**src/rtl/lpc_io_target_pkg.sv**
```systemverilog
// Shared LPC I/O target definitions: register offsets, STATUS/CTRL bit positions,
// FSM state encodings and the value returned for unmapped reads.
package lpc_io_target_pkg;

    localparam logic [1:0] OFS_SCRATCH = 2'd0;
    localparam logic [1:0] OFS_STATUS  = 2'd1;
    localparam logic [1:0] OFS_CTRL    = 2'd2;
    localparam logic [1:0] OFS_MBOX    = 2'd3;

    localparam int STAT_OVF     = 7;
    localparam int STAT_FULL    = 6;
    localparam int STAT_EMPTY   = 5;
    localparam int CTRL_IRQ_EN  = 7;
    localparam int CTRL_OVF_CLR = 6;

    localparam logic [7:0] RD_UNMAPPED = 8'hFF;

    typedef enum logic [1:0] {
        ST_IDLE    = 2'd0,
        ST_WR_ACK  = 2'd1,
        ST_RD_WAIT = 2'd2,
        ST_RD_ACK  = 2'd3
    } lpc_state_e;

    // STATUS only has five bits for the FIFO count, so larger counts pin at 31.
    function automatic logic [4:0] sat_count(input logic [8:0] c);
        return (c > 9'd31) ? 5'd31 : c[4:0];
    endfunction

endpackage

```
**src/rtl/lpc_sync_fifo.sv**
```systemverilog
// Small synchronous FIFO with push/pop/full/empty/count and synchronous active-low reset.
// A push while full is accepted only when a pop happens in the same cycle.
// The head reads 0 while the FIFO is empty.
module lpc_sync_fifo #(
    parameter int WIDTH = 8,
    parameter int DEPTH = 16
) (
    input  logic                   clk_i,
    input  logic                   nrst_i,
    input  logic                   push_i,
    input  logic [WIDTH-1:0]       din_i,
    input  logic                   pop_i,
    output logic [WIDTH-1:0]       dout_o,
    output logic                   full_o,
    output logic                   empty_o,
    output logic [$clog2(DEPTH):0] count_o
);
    localparam int AW = $clog2(DEPTH);
    localparam int CW = AW + 1;

    logic [WIDTH-1:0] mem [DEPTH];
    logic [AW-1:0]    wr_ptr;
    logic [AW-1:0]    rd_ptr;
    logic [CW-1:0]    count;
    logic             do_push;
    logic             do_pop;

    assign full_o  = (count == CW'(DEPTH));
    assign empty_o = (count == '0);
    assign count_o = count;
    assign do_pop  = pop_i && !empty_o;
    assign do_push = push_i && (!full_o || do_pop);
    assign dout_o  = empty_o ? '0 : mem[rd_ptr];

    // Pointer and occupancy bookkeeping.
    always_ff @(posedge clk_i) begin
        if (!nrst_i) begin
            wr_ptr <= '0;
            rd_ptr <= '0;
            count  <= '0;
        end else begin
            if (do_push) wr_ptr <= wr_ptr + 1'b1;
            if (do_pop)  rd_ptr <= rd_ptr + 1'b1;
            count <= count + CW'(do_push) - CW'(do_pop);
        end
    end

    // Storage is not reset; the empty gating on dout_o hides stale contents.
    always_ff @(posedge clk_i) begin
        if (do_push) mem[wr_ptr] <= din_i;
    end

endmodule

```
**src/rtl/lpc_io_target.sv**
```systemverilog
// LPC I/O target: 4-byte register window, port-80 POST capture and mailbox
// behind the LPC peripheral's write-strobe / read-request handshake.
// Optional feature macro: LPC_IO_TARGET_PORT80_EN (POST FIFO and port-80 decode).
//
// state      | meaning
// -----------+------------------------------------------------------
// ST_IDLE    | waiting for a write strobe or a read-request rising edge
// ST_WR_ACK  | write done, holding wr_done until the strobe drops
// ST_RD_WAIT | counting down RD_WAIT clocks before presenting data
// ST_RD_ACK  | holding data_rd/data until the request drops
module lpc_io_target
    import lpc_io_target_pkg::*;
#(
    parameter logic [15:0] BASE_ADDR   = 16'h0E00,
    parameter logic [15:0] PORT80_ADDR = 16'h0080,
    parameter int          FIFO_DEPTH  = 16,
    parameter int          RD_WAIT     = 2
) (
    input  logic        clk_i,
    input  logic        nrst_i,
    input  logic [15:0] lpc_addr_i,
    input  logic [7:0]  lpc_data_i,
    input  logic        lpc_data_wr_i,
    output logic        lpc_wr_done_o,
    input  logic        lpc_data_req_i,
    output logic        lpc_data_rd_o,
    output logic [7:0]  lpc_data_o,
    output logic [3:0]  irq_num_o,
    output logic        interrupt_o,
    input  logic [7:0]  dev_data_i,
    input  logic        dev_valid_i,
    output logic        dev_full_o,
    output logic [7:0]  post_code_o,
    output logic        post_valid_o,
    input  logic        post_pop_i
);
    if (PORT80_ADDR[15:2] == BASE_ADDR[15:2]) begin : g_bad_map
        $error("lpc_io_target: PORT80_ADDR overlaps the BASE_ADDR window");
    end
    if (RD_WAIT < 0 || RD_WAIT > 15) begin : g_bad_wait
        $error("lpc_io_target: RD_WAIT must be 0..15");
    end

    lpc_state_e state;
    logic [3:0] wait_cnt;
    logic       req_q;
    logic       rd_is_mbox;
    logic [7:0] scratch;
    logic       irq_en;
    logic [3:0] irq_num;
    logic [7:0] mbox;
    logic       dev_full;
    logic [7:0] port80_q;
    logic [7:0] status;
    logic [7:0] rd_val;
    logic       win_hit;
    logic       p80_hit;
    logic       wr_fire;
    logic       wr_ctrl;
    logic       mbox_clr;

    assign win_hit  = (lpc_addr_i[15:2] == BASE_ADDR[15:2]);
    assign wr_fire  = (state == ST_IDLE) && lpc_data_wr_i;
    assign wr_ctrl  = wr_fire && win_hit && (lpc_addr_i[1:0] == OFS_CTRL);
    assign mbox_clr = (state == ST_RD_ACK) && !lpc_data_req_i && rd_is_mbox;

    assign irq_num_o  = irq_num;
    assign dev_full_o = dev_full;

`ifdef LPC_IO_TARGET_PORT80_EN
    localparam int CW = $clog2(FIFO_DEPTH) + 1;

    logic [CW-1:0] fifo_count;
    logic          fifo_full;
    logic          fifo_empty;
    logic          fifo_push;
    logic          overflow;

    assign p80_hit      = (lpc_addr_i == PORT80_ADDR);
    assign fifo_push    = wr_fire && p80_hit;
    assign post_valid_o = !fifo_empty;

    lpc_sync_fifo #(
        .WIDTH (8),
        .DEPTH (FIFO_DEPTH)
    ) u_post_fifo (
        .clk_i   (clk_i),
        .nrst_i  (nrst_i),
        .push_i  (fifo_push),
        .din_i   (lpc_data_i),
        .pop_i   (post_pop_i),
        .dout_o  (post_code_o),
        .full_o  (fifo_full),
        .empty_o (fifo_empty),
        .count_o (fifo_count)
    );

    // Last POST byte for read-back, and the sticky overflow flag (a new overflow beats a clear).
    always_ff @(posedge clk_i) begin
        if (!nrst_i) begin
            port80_q <= '0;
            overflow <= 1'b0;
        end else begin
            if (fifo_push) port80_q <= lpc_data_i;
            if (fifo_push && fifo_full && !post_pop_i) overflow <= 1'b1;
            else if (wr_ctrl && lpc_data_i[CTRL_OVF_CLR]) overflow <= 1'b0;
        end
    end

    always_comb begin
        status                       = '0;
        status[STAT_OVF]             = overflow;
        status[STAT_FULL]            = dev_full;
        status[STAT_EMPTY]           = fifo_empty;
        status[4:0]                  = sat_count(9'(fifo_count));
    end
`else
    logic unused_cfg;

    assign unused_cfg   = post_pop_i ^ (FIFO_DEPTH == 0);
    assign p80_hit      = 1'b0;
    assign port80_q     = '0;
    assign post_code_o  = '0;
    assign post_valid_o = 1'b0;

    always_comb begin
        status             = '0;
        status[STAT_FULL]  = dev_full;
        status[STAT_EMPTY] = 1'b1;
    end
`endif

    // Read mux for the currently addressed register.
    always_comb begin
        rd_val = RD_UNMAPPED;
        if (win_hit) begin
            case (lpc_addr_i[1:0])
                OFS_SCRATCH: rd_val = scratch;
                OFS_STATUS:  rd_val = status;
                OFS_CTRL:    rd_val = {irq_en, 3'b000, irq_num};
                OFS_MBOX:    rd_val = mbox;
                default:     rd_val = RD_UNMAPPED;
            endcase
        end else if (p80_hit) begin
            rd_val = port80_q;
        end
    end

    // Handshake FSM; a write strobe in IDLE takes priority over a request edge.
    always_ff @(posedge clk_i) begin
        if (!nrst_i) begin
            state         <= ST_IDLE;
            wait_cnt      <= '0;
            req_q         <= 1'b0;
            rd_is_mbox    <= 1'b0;
            lpc_wr_done_o <= 1'b0;
            lpc_data_rd_o <= 1'b0;
            lpc_data_o    <= RD_UNMAPPED;
        end else begin
            req_q <= lpc_data_req_i;
            case (state)
                ST_IDLE: begin
                    if (lpc_data_wr_i) begin
                        lpc_wr_done_o <= 1'b1;
                        state         <= ST_WR_ACK;
                    end else if (lpc_data_req_i && !req_q) begin
                        wait_cnt <= 4'(RD_WAIT);
                        state    <= ST_RD_WAIT;
                    end
                end
                ST_WR_ACK: begin
                    if (!lpc_data_wr_i) begin
                        lpc_wr_done_o <= 1'b0;
                        state         <= ST_IDLE;
                    end
                end
                ST_RD_WAIT: begin
                    if (!lpc_data_req_i) begin
                        state <= ST_IDLE;
                    end else if (wait_cnt == '0) begin
                        lpc_data_o    <= rd_val;
                        lpc_data_rd_o <= 1'b1;
                        rd_is_mbox    <= win_hit && (lpc_addr_i[1:0] == OFS_MBOX);
                        state         <= ST_RD_ACK;
                    end else begin
                        wait_cnt <= wait_cnt - 1'b1;
                    end
                end
                ST_RD_ACK: begin
                    if (!lpc_data_req_i) begin
                        lpc_data_rd_o <= 1'b0;
                        rd_is_mbox    <= 1'b0;
                        state         <= ST_IDLE;
                    end
                end
                default: state <= ST_IDLE;
            endcase
        end
    end

    // Register file, mailbox and registered interrupt; a new mailbox byte beats the read clear.
    always_ff @(posedge clk_i) begin
        if (!nrst_i) begin
            scratch     <= '0;
            irq_en      <= 1'b0;
            irq_num     <= '0;
            mbox        <= '0;
            dev_full    <= 1'b0;
            interrupt_o <= 1'b0;
        end else begin
            if (wr_fire && win_hit && (lpc_addr_i[1:0] == OFS_SCRATCH)) scratch <= lpc_data_i;
            if (wr_ctrl) begin
                irq_en  <= lpc_data_i[CTRL_IRQ_EN];
                irq_num <= lpc_data_i[3:0];
            end
            if (dev_valid_i) begin
                mbox     <= dev_data_i;
                dev_full <= 1'b1;
            end else if (mbox_clr) begin
                dev_full <= 1'b0;
            end
            interrupt_o <= irq_en & dev_full;
        end
    end

endmodule

```
**config.mk**
```make
export PLATFORM = ihp-sg13g2
export DESIGN_NAME = lpc_io_target
export DESIGN_NICKNAME = d
export VERILOG_FILES = /design/src/rtl/lpc_io_target_pkg.sv /design/src/rtl/lpc_sync_fifo.sv /design/src/rtl/lpc_io_target.sv
export SDC_FILE = /design/constraint.sdc
export NUM_CORES = 1
export LEC_CHECK = 0
export ABC_CLOCK_PERIOD_IN_PS = 1000
export BUFFER_PORTS_ARGS = -buffer_cell sg13g2_buf_1
export CAP_MARGIN = 5
export CORE_MARGIN = 20
export CORE_UTILIZATION = 35
export CTS_CLUSTER_SIZE = 5
export DETAILED_ROUTE_END_ITERATION = 8
export GPL_ROUTABILITY_DRIVEN = 0
export PLACE_DENSITY = 0.6
export SLEW_MARGIN = 10
export SYNTH_ARGS = -nofsm -noshare
export SYNTH_HDL_FRONTEND = slang
export SYNTH_SLANG_ARGS = --single-unit
```
**constraint.sdc**
```tcl
create_clock -name clk_i -period 1 [get_ports clk_i]
set_input_delay 0.05 -clock clk_i [delete_from_list [all_inputs] [get_ports clk_i]]
set_output_delay 0.05 -clock clk_i [all_outputs]
set_load 0.05 [all_outputs]
```
==> results of run 1 <==
[cells in the final DEF (no fill, tap or decap), types with 5 or more instances in the layout]
master         instances
buf_1                 78
nor4_2                 5
tiehi                 41
nor2_1                16
a22oi_1                6
dfrbpq_1              39
and2_1                24
mux2_1                19
buf_4                 11
inv_1                 13
nand2_1               21
tielo                  9
a21oi_1               22
o21ai_1               10
dlygate4sd3_1          8
[cells by family after synthesis]
group                  Yosys count  share of synthesized area
AO/OA/AOI/OAI                   42                      0.106
buffers and inverters           23                     0.0408
flip-flops                      41                      0.532
multiplexers                    19                     0.0913
other                            2                    0.00384
AND/OR/NAND/NOR                 92                      0.226
[worst register-to-register path, delay by kind of cell, from the launching register on]
| kind | cells | stage delay, ns |
|---|---|---|
| and+or+nand+nor | 3 | 0.33 |
| buffers and inverters | 2 | 0.24 |
| DFF | 1 | 0.20 |
| AOI/OAI and AO/OA | 1 | 0.06 |
[sequential cells by signal, summed over array words and instances, names as in the netlist]
signal / flops
lpc_data_o: 8
mbox: 8
scratch: 8
irq_num_o: 4
wait_cnt: 4
state: 2
dev_full_o: 1
interrupt_o: 1
irq_en: 1
lpc_data_rd_o: 1
lpc_wr_done_o: 1
rd_is_mbox: 1
req_q: 1
[through the flow]
| step | cells | setup WS [ns] | TNS, ns | area, sq um | hold WS, ns |
|---|---|---|---|---|---|
| final | 361 | 0.0488 | 0 | 5050 | 0.0328 |
| after global routing | 361 | -0.0618 | -0.468 | 5050 | 0.0201 |
| after CTS | 358 | 0.0226 | 0 | 5000 | 0.0310 |
| after detailed placement | 334 | -0.0898 | -0.511 | 4680 | 0.222 |
| after global placement | 334 | -0.0335 | -0.200 | 4680 | 0.224 |
| after floorplan | 267 | -0.000140 | -0.000915 | 4130 | 0.144 |
[worst min-delay path by stage]
stage,from,end,slack (ns),depth (start not counted)
after CTS,lpc_data_req_i,req_q,0.03,2
final,lpc_data_req_i,req_q,0.03,2
after global placement,dev_data_i[6],mbox[6],0.22,3
after detailed placement,dev_data_i[6],mbox[6],0.22,3
after floorplan,lpc_data_req_i,req_q,0.14,1
after global routing,lpc_data_req_i,req_q,0.02,2
[what timing repair did]
action / in CTS / in global routing
cloned: 0 / 0
setup buffers: 0 / 3
hold buffers: 8 / 0
pin swaps: 0 / 3
endpoints found under the hold margin: 8 / 0
setup endpoints to repair: 8 / 22
gates resized for setup: 2 / 7
[report_power, final]
part	switching, W	internal (W)	total (W)
Combinational	0.000163	0.000103	0.000266
Clock	0.000390	0.000351	0.000742
Sequential	0.0000142	0.00220	0.00222
[routing by layer]
layer / global-route usage / wire length, microns / vias to the layer above
Metal1: - / - / 1010
Metal2: 0.130 / 3820 / 784
Metal4: 0 / 44 / 0
Metal5: 0 / 0 / -
Metal3: 0.0935 / 3810 / 15
[layout make-up]
cell class | count | share of cell area
flip-flops and latches | 41 | 0.398
multi-input cells | 153 | 0.325
repair buffers | 94 | 0.163
tie cells | 50 | 0.0719
clock buffers | 9 | 0.0259
inverters | 7 | 0.00791
clock inverters | 7 | 0.00755
==> out/metrics.yaml, run 1 <==
syn-mean-instance-area_sq_um: 17.2
cts_buffers: 9
fin_util: 0.496
grt_pass1_wl_microns: 12100
worstPathArrival_ns: 1.06
cts_tree: "built"
fillers: 613
dieArea_sq_um: 20700
synthCells: 219
vias_per_cell: 5.01
path_cells: "nand3b_1 > nand2b_1 > buf_4 > nor4_2 > buf_4 > a21oi_1"
cp_common_cell: "buf_4"
outcome: "completed"
cp-start-kind: "register"
worstPathBufferInverterCount: 2
port-buffer-count: 52
cp.required_ns: 1.11
die_h_microns: 144
max-slew-margin-rel: 0.887
routed_wl_microns: 7680
tap_cells: 0
endpoint: "lpc_data_o[6]"
slew_violations: 0
setup_viol: 0
fin_crit_sh: 0.951
ir_drop_mv: 11.8
synth.yosys.seq_area_share: 0.532
clockBufferDepth: 2
dr.pass1.iters: 4
ant_nets: 0
drv_cap: 0
fp-row-count: 26
drtIter0Drc: 76
fmax_mhz: 1050
drive_gt1_frac: 0.0886
reg2reg_slack_ns: 0.05
cts_root_buffer: "buf_4"
synth.distinct_cells: 25
cp_top_family: "simple AND/OR/NAND/NOR gates"
area_growth_pct: 33.7
multi_input_area_sq_um: 1640
synth.area.top_cells: "dfrbpq_1, mux2_1, a21oi_1"
cp_slowest_cell: "dfrbpq_2"
synth_warnings: 1
grt_usage: 0.0549
io_pins: 63
drc: 0
end_kind: "register"
synth_top_cells_by_count: "dfrbpq_1, a21oi_1, and2_1, nand2_1, mux2_1"
yosysMostFrequentCell: "dfrbpq_1"
fin_crit_ns: 0.951
insertion_delay_ns: 0.23
total_power_w: 0.00323
start_util: 0.371
slowest_delay_ns: 0.20
finalNetCount: 394
powerDensity_nw_per_um2: 639
grt_overflow: 0
syn_area_sq_um: 3780
ctsHtreeMaxLevel: 3
antenna_found_initial: 0
synth_top_area_share: 0.532
vias: 1809
cts.sinks: 41
die_x_microns: 144
crit_fanout: 6
worstMarginPinSlew_ns: 0.284
drv_fanout: 0
worstSetupPathType: "register to register"
startpoint: "state[0]"
antenna_cells: 0
rsz0062_at_grt: "yes"
rr_worst_depth: 6
seqCellArea_sq_um: 2010
grt_max_degree: 9
coreArea_sq_um: 10200
yosysTopAreaCell: "dfrbpq_1"
grt_pass1_vias: 1984
reg2reg_to: "lpc_data_o[6]"
hold_class: "input port to register"
clock-skew-final_ns: 0.00426
wire_per_inst_microns: 21.3
dpl.hpwl_microns: 6310
hold_violations: 0
synthFlopType: "dfrbpq_1"
reg2reg_from: "state[0]"
leakage_nw: 340
path_depth: 6
ys_ff_latch: 41
clkTransAtPathRegs_ns: 0.04
Power figures use the tool's default switching activity.
==> run 2: changes to the inputs <==
Settings changed: ABC_AREA set to 1, CAP_MARGIN 5 to 20, PLACE_DENSITY 0.6 to 0.58.
==> run 2 against run 1 <==
Against the previous run:
- register-to-register slack about the same
- flip-flop and latch count unchanged
- sequential share of layout area decreased by 2.4 points
- final cell count rose by 29%
- utilization fell by 3.2 points
- combinational power is 110% higher
- final area up 6.4%
- largest power group unchanged
- highest routed layer unchanged
==> out/metrics.yaml, run 2 <==
antenna_cells: 0
syn_area_sq_um: 4230
wl_metal4_microns: 109
grt_max_degree: 9
synth_comb_area_leader: "simple AND/OR/NAND/NOR gates"
slowest_delay_ns: 0.21
grt_pass1_wl_microns: 13500
cts_tree: "built"
synth.area.mux_share: 0
worstPathBufferInverterCount: 2
ant_nets: 0
synth.yosys.seq_area_share: 0.475
layout_common_cells: "buf_1, nand2_1, inv_1"
fin_util: 0.464
powerDensity_nw_per_um2: 668
layout_setup_ws_ns: 0.0425
rsz0062_at_grt: "yes"
total_power_w: 0.00359
cp-start-kind: "register"
dr.pass1.iters: 4
dieArea_sq_um: 22500
yosysMostFrequentCell: "nand2_1"
vias: 2244
cts.sinks: 41
max-slew-margin-rel: 0.905
ctsHtreeMaxLevel: 3
syn-mean-instance-area_sq_um: 13.0
fp-row-count: 28
grt_pass1_vias: 2383
end_kind: "register"
synthCells: 326
synthSimpleGateAreaFrac: 0.338
clkTransAtPathRegs_ns: 0.05
yosysTopAreaCell: "dfrbpq_1"
crit_fanout: 6
outcome: "completed"
final_common_cell: "buf_1"
fin_crit_ns: 0.957
die_x_microns: 150
worstPathArrival_ns: 1.07
synth_warnings: 1
cp_top_family: "simple AND/OR/NAND/NOR gates"
io_pins: 63
grt_overflow: 0
clock-skew-final_ns: 0.00538
dpl.hpwl_microns: 7220
tap_cells: 0
worstMarginPinSlew_ns: 0.238
ir_drop_mv: 6.49
clockBufferDepth: 2
cts_root_buffer: "buf_4"
synth_top_area_share: 0.475
cp_slowest_cell: "dfrbpq_2"
port-buffer-count: 52
hold_class: "input port to register"
path_cells: "inv_2 > nor2_2 > nand2_2 > nor2_2 > buf_8 > nand3_1 > nand2_1 > nand2_1"
cp.required_ns: 1.11
synth.area.top_cells: "dfrbpq_1, nand2_1, nand3_1"
reg_top3: "lpc_data_o: 8 flops, mbox: 8 flops, scratch: 8 flops"
coreArea_sq_um: 11600
synthFlopType: "dfrbpq_1"
fin_crit_sh: 0.957
hold_violations: 0
fmax_mhz: 1040
wire_per_inst_microns: 18.8
slew_violations: 0
synth_top_cells_by_count: "nand2_1, inv_1, dfrbpq_1, nor2_1, nand3_1"
drv_cap: 0
yosys.area_share.xor_xnor: 0
synth_compound_area_frac: 0.0849
ys_ff_latch: 41
insertion_delay_ns: 0.23
holdWs_ns: 0.0156
drc: 0
vias_per_cell: 4.84
routed_wl_microns: 8740
metal2_length_microns: 4550
area_growth_pct: 27.0
drive_gt1_frac: 0.0797
setup_tns_ns: 0
synth.distinct_cells: 24
drv_fanout: 0
wl_metal3_microns: 4090
cts_buffers: 9
place_ws_ns: -0.0248
leakage_nw: 393
start_util: 0.365
drtIter0Drc: 111
setup_viol: 0
die_h_microns: 150
antenna_found_initial: 0
worstSetupPathType: "register to register"
grt_usage: 0.0545
finalNetCount: 497
## run 2: cell count changes after synthesis, sizes merged, moves of 7 or more
cell | previous run | this run
nor2b | 6 | 16
nor2 | 17 | 38
o21ai | 10 | 17
and2 | 24 | 1
nand2b | 3 | 11
inv | 7 | 51
mux2 | 19 | 0
nand3 | 2 | 30
a21oi | 24 | 17
nand2 | 21 | 70
## run 2: metal layers
layer | up-vias | track usage | share of wire
Metal5 | - | 0 | 0
Metal4 | 0 | 0 | 0.012
Metal3 | 27 | 0.0956 | 0.47
Metal2 | 957 | 0.126 | 0.52
Metal1 | 1260 | - | -
## run 2: cell type report
type / instances / area (sq um)
flip-flops and latches: 41 / 2010
repair buffers: 92 / 719
tie cells: 50 / 363
inverters: 51 / 288
multi-input cells: 214 / 1820
fillers: 779 / 6210
clock buffers: 9 / 131
clock inverters: 7 / 38.1
## run 2: logic make-up after synthesis
kind of cell / after synthesis
DFF: 41
other: 2
AOI/OAI and AO/OA: 38
buffers and inverters: 69
and+or+nand+nor: 176
## run 2: worst register-to-register path, stage delays in order, from the launching register on
cell and delay (ns):
dfrbpq_2 0.21, inv_2 0.04, nor2_2 0.07, nand2_2 0.08, nor2_2 0.14, buf_8 0.12, nand3_1 0.10, nand2_1 0.06
nand2_1 0.04
## run 2: report_power, final
group	internal (W)	switching, W
clock network	0.000352	0.000385
registers	0.00227	0.0000315
logic	0.000189	0.000363
## run 2: path summary, 6_finish.rpt
kind	startpoint	end	slack, ns	depth (start not counted)
setup reg to reg	state[1]	lpc_data_o[3]	0.04	8
hold / removal	lpc_data_req_i	req_q	0.02	3
hold reg to reg	wait_cnt[3]	wait_cnt[3]	0.29	2
setup / recovery	state[1]	lpc_data_o[3]	0.04	8
## run 2: what timing repair did
item                       CTS  global route
gates cloned                 0             0
pin swaps                    1             3
hold buffers                 2             0
gates resized for setup      5            11
hold endpoints to repair     2             0
setup endpoints to repair   22            23
setup buffers                0             7
## run 2: per-stage QoR
| stage | area (sq um) | instances |
|---|---|---|
| 5_1_grt | 5370 | 464 |
| 3_3_place_gp | 5080 | 439 |
| 4_1_cts | 5290 | 457 |
| 6_report | 5370 | 464 |
| 3_5_place_dp | 5080 | 439 |
| 2_1_floorplan | 4580 | 374 |
==> run 3: changes to the inputs <==
Settings changed: ABC_CLOCK_PERIOD_IN_PS 1000 to 1060, CAP_MARGIN 20 to unset, PLACE_DENSITY 0.58 to 0.56, SYNTH_HIERARCHICAL set to 1.
Clock period 1 ns to 1.06 ns, I/O delays scaled along.
==> run 3 against run 2 <==
Against the previous run:
- clock skew increased by 0.0013 ns
- maximum frequency decreased by 2.4%
- largest cell class unchanged
- final cell count decreased by 1.7%
- clock-buffer cell count unchanged
- total power decreased by 6.6%
==> out/metrics.yaml, run 3 <==
outcome: "completed"
syn-mean-instance-area_sq_um: 13.0
synth.area.mux_share: 0
die_x_microns: 150
grt_max_degree: 9
synth.area.top_cells: "dfrbpq_1, nand2_1, nand3_1"
routed_wl_microns: 8520
drv_cap: 0
wire_per_inst_microns: 18.7
dpl.hpwl_microns: 7070
slew_violations: 0
synth_comb_area_leader: "simple AND/OR/NAND/NOR gates"
crit_fanout: 6
synth.distinct_cells: 24
setup_viol: 0
fillers: 792
coreArea_sq_um: 11600
place_ws_ns: 0.0105
grt_usage: 0.0554
cts_tree: "built"
synth_compound_area_frac: 0.0849
syn_area_sq_um: 4230
worstMarginPinSlew_ns: 0.226
area_growth_pct: 24.7
antenna_found_initial: 0
multi_input_area_sq_um: 1800
end_kind: "register"
holdWs_ns: 0.0121
ant_nets: 0
layout_setup_ws_ns: 0.0795
ctsHtreeMaxLevel: 3
drv_fanout: 0
grt_pass1_wl_microns: 13700
finalNetCount: 489
synth_top_cells_by_count: "nand2_1, inv_1, dfrbpq_1, nor2_1, nand3_1"
clock-skew-final_ns: 0.00672
dieArea_sq_um: 22500
max-slew-margin-rel: 0.910
dr.pass1.iters: 4
fin_crit_ns: 0.981
port-buffer-count: 52
grt_pass1_vias: 2353
vias_per_cell: 4.75
ir_drop_mv: 6.84
vias: 2164
yosysTopAreaCell: "dfrbpq_1"
drc: 0
antenna_cells: 0
die_h_microns: 150
synth.yosys.seq_area_share: 0.475
synth_warnings: 3
fmax_mhz: 1020
drtIter0Drc: 57
ys_ff_latch: 41
rsz0062_at_grt: "yes"
drive_gt1_frac: 0.0658
clockBufferDepth: 2
tap_cells: 0
synth_top_area_share: 0.475
clkTransAtPathRegs_ns: 0.05
synthSimpleGateAreaFrac: 0.338
start_util: 0.365
reg_top3: "lpc_data_o: 8 flops, mbox: 8 flops, scratch: 8 flops"
synthFlopType: "dfrbpq_1"
worstSetupPathType: "register to register"
yosys.area_share.xor_xnor: 0
cp-start-kind: "register"
yosysMostFrequentCell: "nand2_1"
insertion_delay_ns: 0.23
cts.sinks: 41
fin_crit_sh: 0.925
hold_class: "input port to register"
hold_violations: 0
cts_root_buffer: "buf_4"
seqCellArea_sq_um: 2010
cp.required_ns: 1.17
io_pins: 63
layout_common_cells: "buf_1, nand2_1, inv_1"
final_common_cell: "buf_1"
cts_buffers: 9
worstPathArrival_ns: 1.09
leakage_nw: 398
powerDensity_nw_per_um2: 636
grt_overflow: 0
synthCells: 326
fp-row-count: 28
[run 3: cell counts after synthesis]
No cell type changed its count.
[run 3: report_power, final]
part	internal [W]	switching (W)	total [W]
clock network	0.000332	0.000376	0.000708
logic	0.000153	0.000319	0.000472
registers	0.00214	0.0000320	0.00217
[run 3: layout make-up]
class                   instances  share of cell area
flip-flops and latches         41               0.382
repair buffers                 84               0.122
tie cells                      50              0.0688
inverters                      51              0.0543
multi-input cells             214               0.341
clock buffers                   9              0.0248
clock inverters                 7             0.00722
[run 3: critical path: stages, from the launching register on]
cell and delay, ns:
dfrbpq_2 0.20, nor2_2 0.07, nand3_1 0.13, nor2_2 0.17, buf_2 0.12, nand3_1 0.08, nand2_1 0.05, nand2_1 0.04
[run 3: worst paths after layout]
| check | start | to | slack [ns] | cells past startpoint |
|---|---|---|---|---|
| setup / recovery | wait_cnt[1] | lpc_data_o[3] | 0.08 | 7 |
| hold reg to reg | wait_cnt[3] | wait_cnt[3] | 0.29 | 2 |
| hold / removal | nrst_i | dev_full_o | 0.01 | 3 |
| setup reg to reg | wait_cnt[1] | lpc_data_o[3] | 0.08 | 7 |
[run 3: cells by family after synthesis]
family / count (synthesis)
flip-flops: 41
other: 2
AND/OR/NAND/NOR: 176
buffers and inverters: 69
AO/OA/AOI/OAI: 38
[run 3: what timing repair did]
| action | in CTS | in global routing |
|---|---|---|
| hold endpoints to repair | 2 | 0 |
| setup buffers | 0 | 5 |
| pin swaps | 0 | 4 |
| hold buffers | 2 | 0 |
| endpoints found under the setup margin | 5 | 26 |
| gates resized for setup | 1 | 8 |
[run 3: per-layer routing]
metal	up-vias	routed length, microns	track usage
Metal4	0	63	0
Metal2	907	4460	0.132
Metal3	13	4000	0.0942
Metal1	1244	-	-
Metal5	-	0	0
[run 3: metrics by stage]
stage | area [sq um] | cells | power, W | setup TNS, ns | util
global route | 5280 | 456 | 0.00351 | -0.0938 | 0.456
detailed placement | 5020 | 433 | 0.00263 | 0 | 0.433
finish | 5280 | 456 | 0.00335 | 0 | 0.456
floorplan | 4580 | 374 | 0.00250 | 0 | -
global placement | 5020 | 433 | 0.00263 | 0 | 0.433
CTS | 5220 | 451 | 0.00334 | 0 | 0.451
